**src/rtl/pll_supervisor.sv**
```systemverilog
// PLL supervisor: pulses the PLL reset, waits for a filtered lock, holds the
// downstream reset for a few cycles and then reports ready. Any loss of lock
// after the filter stage restarts the sequence and is counted in fail_count.
//
// state     | meaning
// ----------+---------------------------------------------------------------
// PLLRST    | pll_rst asserted for RST_PULSE cycles
// WAIT_LOCK | waiting for synchronized lock, retry after LOCK_TIMEOUT cycles
// FILTER    | lock must stay high LOCK_FILTER consecutive cycles
// HOLD      | lock stable, sys_reset held RST_HOLD more cycles
// RUN       | sys_reset released, ready high until lock drops
module pll_supervisor #(
   parameter int RST_PULSE    = 25,
   parameter int LOCK_TIMEOUT = 250000,
   parameter int LOCK_FILTER  = 2500,
   parameter int RST_HOLD     = 16
) (
   input  logic       clkin,
   input  logic       reset,
   input  logic       locked,
   output logic       pll_rst,
   output logic       sys_reset,
   output logic       ready,
   output logic [7:0] fail_count,
   output logic [2:0] state
);

   // Zero or negative parameters would make a state last no time at all;
   // clamping to 1 keeps every state at least one cycle long.
   localparam int RP_C = (RST_PULSE    < 1) ? 1 : RST_PULSE;
   localparam int LT_C = (LOCK_TIMEOUT < 1) ? 1 : LOCK_TIMEOUT;
   localparam int LF_C = (LOCK_FILTER  < 1) ? 1 : LOCK_FILTER;
   localparam int RH_C = (RST_HOLD     < 1) ? 1 : RST_HOLD;

   localparam int MAX_AB = (RP_C > LT_C) ? RP_C : LT_C;
   localparam int MAX_CD = (LF_C > RH_C) ? LF_C : RH_C;
   localparam int MAX_P  = (MAX_AB > MAX_CD) ? MAX_AB : MAX_CD;
   localparam int CW     = ($clog2(MAX_P + 1) > 24) ? $clog2(MAX_P + 1) : 24;

   localparam logic [CW-1:0] RP_TC = CW'(RP_C - 1);
   localparam logic [CW-1:0] LT_TC = CW'(LT_C - 1);
   localparam logic [CW-1:0] LF_TC = CW'(LF_C - 1);
   localparam logic [CW-1:0] RH_TC = CW'(RH_C - 1);

   typedef enum logic [2:0] {
      PLLRST    = 3'd0,
      WAIT_LOCK = 3'd1,
      FILTER    = 3'd2,
      HOLD      = 3'd3,
      RUN       = 3'd4
   } state_t;

   state_t        state_q, state_d;
   logic [CW-1:0] cnt_q, cnt_d;
   logic [7:0]    fail_q, fail_d;
   logic          sync1_q, locked_s_q;
   logic          pll_rst_q, sys_reset_q, ready_q;
   logic          bump;

   // Two-flop synchronizer for the asynchronous PLL lock pin.
   always_ff @(posedge clkin) begin
      if (reset) begin
         sync1_q    <= 1'b0;
         locked_s_q <= 1'b0;
      end else begin
         sync1_q    <= locked;
         locked_s_q <= sync1_q;
      end
   end

   // Next-state, shared counter and failure-count logic.
   always_comb begin
      state_d = state_q;
      cnt_d   = cnt_q + CW'(1);
      fail_d  = fail_q;
      bump    = 1'b0;
      unique case (state_q)
         PLLRST: begin
            if (cnt_q == RP_TC) state_d = WAIT_LOCK;
         end
         WAIT_LOCK: begin
            if (locked_s_q) begin
               state_d = FILTER;
            end else if (cnt_q == LT_TC) begin
               state_d = PLLRST;
               bump    = 1'b1;
            end
         end
         FILTER: begin
            // A glitch here is not a failure, just a restart of the wait.
            if (!locked_s_q)          state_d = WAIT_LOCK;
            else if (cnt_q == LF_TC)  state_d = HOLD;
         end
         HOLD: begin
            if (!locked_s_q) begin
               state_d = PLLRST;
               bump    = 1'b1;
            end else if (cnt_q == RH_TC) begin
               state_d = RUN;
            end
         end
         RUN: begin
            // Counter is frozen so it never wraps during long lock periods.
            cnt_d = cnt_q;
            if (!locked_s_q) begin
               state_d = PLLRST;
               bump    = 1'b1;
            end
         end
         default: state_d = PLLRST;
      endcase
      if (bump && (fail_q != 8'hFF)) fail_d = fail_q + 8'd1;
      if (state_d != state_q)        cnt_d  = '0;
   end

   // State, counter and outputs; outputs are registered from the next state
   // so they change on the same edge as the state register.
   always_ff @(posedge clkin) begin
      if (reset) begin
         state_q     <= PLLRST;
         cnt_q       <= '0;
         fail_q      <= 8'd0;
         pll_rst_q   <= 1'b1;
         sys_reset_q <= 1'b1;
         ready_q     <= 1'b0;
      end else begin
         state_q     <= state_d;
         cnt_q       <= cnt_d;
         fail_q      <= fail_d;
         pll_rst_q   <= (state_d == PLLRST);
         sys_reset_q <= (state_d != RUN);
         ready_q     <= (state_d == RUN);
      end
   end

   assign pll_rst    = pll_rst_q;
   assign sys_reset  = sys_reset_q;
   assign ready      = ready_q;
   assign fail_count = fail_q;
   assign state      = state_q;

endmodule

```
**config.mk**
```make
export PLATFORM = ihp-sg13g2
export DESIGN_NAME = pll_supervisor
export DESIGN_NICKNAME = d
export VERILOG_FILES = /design/src/rtl/pll_supervisor.sv
export SDC_FILE = /design/constraint.sdc
export NUM_CORES = 1
export LEC_CHECK = 0
export BUFFER_PORTS_ARGS = -buffer_cell sg13g2_buf_2
export CORE_MARGIN = 25
export CORE_UTILIZATION = 59
export DETAILED_ROUTE_END_ITERATION = 6
export GPL_TIMING_DRIVEN = 0
export PLACE_DENSITY_LB_ADDON = 0.1
export SYNTH_ARGS = -nofsm -noshare
export SYNTH_HDL_FRONTEND = slang
export SYNTH_SLANG_ARGS = --single-unit
```
**constraint.sdc**
```tcl
create_clock -name clkin -period 1.6 [get_ports clkin]
set_input_delay 0.32 -clock clkin [delete_from_list [all_inputs] [get_ports clkin]]
set_output_delay 0.32 -clock clkin [all_outputs]
set_load 0.02 [all_outputs]
```
# --- Yosys cells after proc, flatten, opt, wreduce, memory -nomap -nowiden ---
# Index checks and enable logic that the tools add are counted.
totals:
  input_bits: 3
  out_inout_bits: 14
  register_bits: 40
  elab_cells: 40
op_classes:
  reduce_logical: 5
  n_eq_ne: 12
  add_sub_neg: 2
  muxes: 13
ops:
  columns: ["op", "n"]
  rows:
  - ["$add A24 B1 Y24 const B", 1]
  - ["$eq A24 B12 Y1 const B", 1]
  - ["$eq A24 B18 Y1 const B", 1]
  - ["$eq A24 B4 Y1 const B", 1]
  - ["$eq A24 B5 Y1 const B", 1]
  - ["$mux W3", 8]
  - ["$pmux W3 S5", 1]
  - ["$add A8 B1 Y8 const B", 1]
  - ["$ne A8 B8 Y1 const B", 1]
  - ["$eq A3 B2 Y1 const B", 2]
  - ["$eq A3 B3 Y1 const B", 2]
  - ["$logic_not A3 Y1", 2]
  - ["$reduce_or A2 Y1", 2]
  - ["$eq A3 B1 Y1 const B", 1]
  - ["$mux W1", 3]
  - ["$ne A3 B3 Y1", 1]
  - ["$ne A3 B3 Y1 const B", 1]
  - ["$pmux W1 S2", 1]
  - ["$logic_and A1 B1 Y1", 1]

# --- Longest topological paths before layout ---
logic_depth:
  word_depth: 6
  depth_mapped: 8
  mapped_depth_nobuf: 6

# --- Worst setup path before layout ---
# Ideal clock, no wire load.
synth_path:
  path_kind: "register -> register"
  startpoint: "register cnt_q[4]"
  endpoint: "register fail_q[1], in the netlist fail_count[1]"
  arrival_ns: 1.310
  slack_ns: 0.168
  synth_period_minus_slack_ns: 1.432
  path_buffers: 0
  stages_incl_launch_ff: 7
  setup_ns: 0.122
  required_ns: 1.478
  path_cell_list: "dfrbpq_1 nor4_2 nand4_1 or3_1 a221oi_1 and2_1 mux2_1"
synth_via:
  elab_chain_len: 5
synth_lines:
  columns: ["element", "line_no", "rtl"]
  rows:
  - ["from (decl)", "54", "logic [CW-1:0] cnt_q, cnt_d;"]
  - ["from (signal assigned)", "128", "cnt_q <= cnt_d;"]
  - ["$eq A24 B18 Y1", "84", "end else if (cnt_q == LT_TC) begin"]
  - ["$mux W1", "84", null]
  - ["$mux W1", "82", "if (locked_s_q) begin"]
  - ["$pmux W1 S2", "77", "unique case (state_q)"]
  - ["$logic_and A1 B1 Y1", "112", "if (bump && (fail_q != 8'hFF)) fail_d = fail_q + 8'd1;"]
  - ["to (signal assigned)", "129", "fail_q <= fail_d;"]
  - ["to (decl)", "55", "logic [7:0] fail_q, fail_d;"]
# Every way passes these cells.
# A chain may end at the register's enable or synchronous reset.

# --- Worst setup path after layout ---
layout_path:
  startpoint: "register cnt_q[22]"
  endpoint: "register cnt_q[4]"
layout_via:
  elab_chain_len: 6
  elab_cells_between_ends: 14
  classes_between: "eq/ne (5); mux (8); reduce/logical (1)"
layout_lines:
  columns: ["element", "line_no", "rtl"]
  rows:
  - ["$eq A24 B4 Y1, or another cell as far along", "98", "end else if (cnt_q == RH_TC) begin"]
  - ["$mux W3, on equally long branches", "98, 84, 92", null]
  - ["$mux W3, on equally long branches", "95, 82, 91", null]
  - ["$pmux W3 S5 *", "77", null]
  - ["$ne A3 B3 Y1 *", "113", "if (state_d != state_q) cnt_d = '0;"]
  - ["$reduce_or A2 Y1 (no source line) *", null, null]
# Every way passes the cells marked *; elsewhere a longest branch is shown, timed or not.

==> summary.md <==
| Metric | Value |
|---|---|
| CP required | 1.71 ns |
| Hold path start | locked |
| Path depth of the worst reg2reg path | 9 |
| Critical path origin | cnt_q[22]$_SDFFE_PP0N_ |
| WHS | 0.2458 ns |
| Post-synthesis simple-gate area fraction | 31.02% |
| Worst rel slew slack | 88.48% |
| Starting Density | 63.40% |
| Final Hold Fails | 0 |
| Clock Sinks | 39 |
| Hold Crit Depth | 2 |
| Final setup violation count | 0 |
| First-pass GRT wire length | 10090 um |
| Die area | 0.01702 mm^2 |
| Pwr per Cell Area | 395.8 mW/mm^2 |
| Clk_skew | 0.007983 ns |
| FF+latch count, synth | 39 |
| Tightest Hold Check Type | primary input to flop |
| Ys flop type | dfrbpq_1 |
| 1st-iter DRT viols | 91 |
| GRT Total Usage | 5.066% |
| Drt via density | 5.465 |
| Clock Tree Buf Depth | 2 |
| Worst Max-Slew Pin Slew | 0.2888 ns |
| Initial antenna violation count | 0 |
| Worst-skew pair later-pin latency | 0.22 ns |
| H-tree levels | 3 |
| First-pass iteration count of the detailed router | 4 |
| FF-to-FF End | cnt_q[4]$_SDFFE_PP0N_ |
| Routed wire length | 6037 um |
| Crit Path Max Fanout | 8 |
| Yosys cell types | 28 |
| Crit-path slowest cell | dfrbpq_1 |
| R2R Path Start | cnt_q[22]$_SDFFE_PP0N_ |
| Share of the synthesized area in the top cell type | 50.03% |
| CTS Hold Bufs | 0 |
| Crit. End Element | flop |
| Share of layout cells above drive strength 1 | 11.54% |
| Port Buffers | 15 |
| Synth-to-layout area growth | 18.95% |
| Vias in the first global route | 1763 |
| Ports | 17 |
| WHS Endpoint | sync1_q$_SDFF_PP0_ |
| Antenna Cells | 0 |
| Seq/Total Area, Yosys | 50.03% |
| Final HPWL DP | 4651 um |
| Commonest cells post-synth | dfrbpq_1, nor2_1, nand2_1 |
| Min Tclk post-route | 1.480 ns |
| Remaining routing DRC violations | 0 |
| Critical setup path kind | flop to flop |
| GR Overflow Total | 0 |
| XOR/XNOR Fraction of Synth Area | 9.501% |
| Crit path cell chain | nor4_2, nand4_1, nand3b_1, buf_1, a22oi_1, a21o_1, buf_1, buf_4, nor2_1 |
| CP Launch Type | flop |
| Mux share of post-synthesis cell area | 0.4751% |
| Max cap viols | 0 |
| Site Rows | 20 |
| Final Cell Area | 0.004543 mm^2 |
| Pins Over Slew Limit | 0 |
| Netlist Area Pre-Place | 0.003819 mm^2 |
| Largest area contributor in the netlist | dfrbpq_1 |
| Tcrit/Tclk final | 92.51% |
| Die height | 130.5 um |
| Core area | 0.006024 mm^2 |
| Gate Count Post-Synth | 233 |
| CTS clock-pin slew for the worst setup and hold paths | 0.04 ns |
| Yosys warns | 1 |
| Largest family of logic cells by synthesized area | simple AND/OR/NAND/NOR gates |
| Routed len/inst | 19.35 um |
| Post-route ant nets | 0 |
| Die width | 130.5 um |
| Top cells by area, synth | dfrbpq_1, nor2_1, xor2_1 |
| Max-fanout violation count | 0 |
| CP dominant cell by count | buf_1 |
| Fin nets | 316 |
| Leakage Power | 110.2 nW |
| CTS tree | done |
| Average size of a mapped cell | 16.39 um^2 |
| Via count | 1705 |
| Most frequent cell after synthesis | dfrbpq_1 |
| F_max | 0.6756 GHz |
| Compound-cell area share of the yosys netlist | 6.458% |
| Placer congestion estimate | 0.4725 |
| Well Taps | 0 |
| Root Driver | buf_4 |
| Flop-to-flop setup slack | 0.12 ns |
| Placed Area | 0.004282 mm^2 |
| Critical path arrival | 1.59 ns |
| Max incr delay on CP | 0.21 ns |
| Status | complete, no violations |
| CTS Buf Count | 9 |
| Largest net degree at the start of global routing | 9 |
| VDD IR max | 3.173 mV |
==> state kept, by name, indices dropped and copies added (netlist names) <==
signal and count:
fail_count 8, sys_reset 1, state 3, pll_rst 1, cnt_q 24, locked_s_q 1
sync1_q 1
==> layout make-up <==
cell class	count	area, um^2
buffer	7	50.80
clock buffer	9	130.6
timing repair buffer	31	272.2
tie	39	283.0
fill	283	1481
sequential	39	1911
inverter	7	38.10
clock inverter	1	5.443
multi-input combinational	179	1853
==> cell usage in the layout, fill, tap and decap left out, drive strengths merged, types with 2 or more instances in the layout <==
cell / instances
and2: 12
nor3: 8
nand2: 16
nor2b: 9
a21oi: 9
xnor2: 11
buf: 47
a21o: 6
nand2b: 5
a221oi: 2
nand3: 13
or2: 5
nor4: 9
and3: 4
tiehi: 39
inv: 8
nand4: 8
o21ai: 3
a22oi: 3
nor2: 35
xor2: 14
and4: 4
dfrbpq: 39
==> routing by layer <==
layer	global-route usage (%)	vias up	routed length, um
Metal3	7.937	21	2603
Metal5	0	-	4
Metal4	0	4	103
Metal1	-	951	-
Metal2	12.88	729	3325
==> worst max-delay path by stage <==
stage | slack (ns) | end
global route | -0.006 | cnt_q[11]$_SDFFE_PP0N_
detailed placement | -0.12 | cnt_q[17]$_SDFFE_PP0N_
floorplan | 0.17 | fail_count[1]$_SDFFE_PP0P_
global placement | -0.04 | fail_count[1]$_SDFFE_PP0P_
CTS | 0.008 | cnt_q[23]$_SDFFE_PP0N_
finish | 0.12 | cnt_q[4]$_SDFFE_PP0N_
==> cell families after synthesis <==
family / after synthesis
AND/OR/NAND/NOR: 130
flip-flops: 39
XOR/XNOR: 25
AO/OA/AOI/OAI: 23
buffers and inverters: 14
multiplexers: 1
other: 1
==> what timing repair did <==
| action | CTS | global route |
|---|---|---|
| pin swaps | 2 | 3 |
| setup endpoints to repair | 13 | 16 |
| resized for setup | 2 | 8 |
| setup buffers | 3 | 6 |
| cloned | 0 | 0 |
==> per-stage QoR <==
| stage | power [mW] | setup WS (ns) | instances | utilization [%] | setup TNS (ns) |
|---|---|---|---|---|---|
| final | 1.798 | 0.1198 | 312 | 75.42 | 0 |
| after global routing | 1.853 | -0.006482 | 312 | 75.42 | -0.02221 |
| after CTS | 1.805 | 0.007733 | 306 | 73.95 | 0 |
| after detailed placement | 1.393 | -0.1243 | 293 | 71.08 | -0.7660 |
| after global placement | 1.388 | -0.04444 | 286 | 70.24 | -0.07952 |
| after floorplan | 1.380 | 0.1679 | 271 | - | 0 |
==> power breakdown <==
group / total (mW) / switching (mW) / internal, mW
Clock: 0.415 / 0.207 / 0.208
Sequential: 1.33 / 0.00750 / 1.32
Combinational: 0.0534 / 0.0342 / 0.0192
Total: 1.80 / 0.249 / 1.55
==> critical path: cells and delay by family, from the launching register on <==
kind	cells	cell delay (ns)
AND/OR/NAND/NOR	4	0.57
buffers and inverters	3	0.36
AO/OA/AOI/OAI	2	0.22
flip-flops	1	0.21
(Power assumes the default switching activity.)
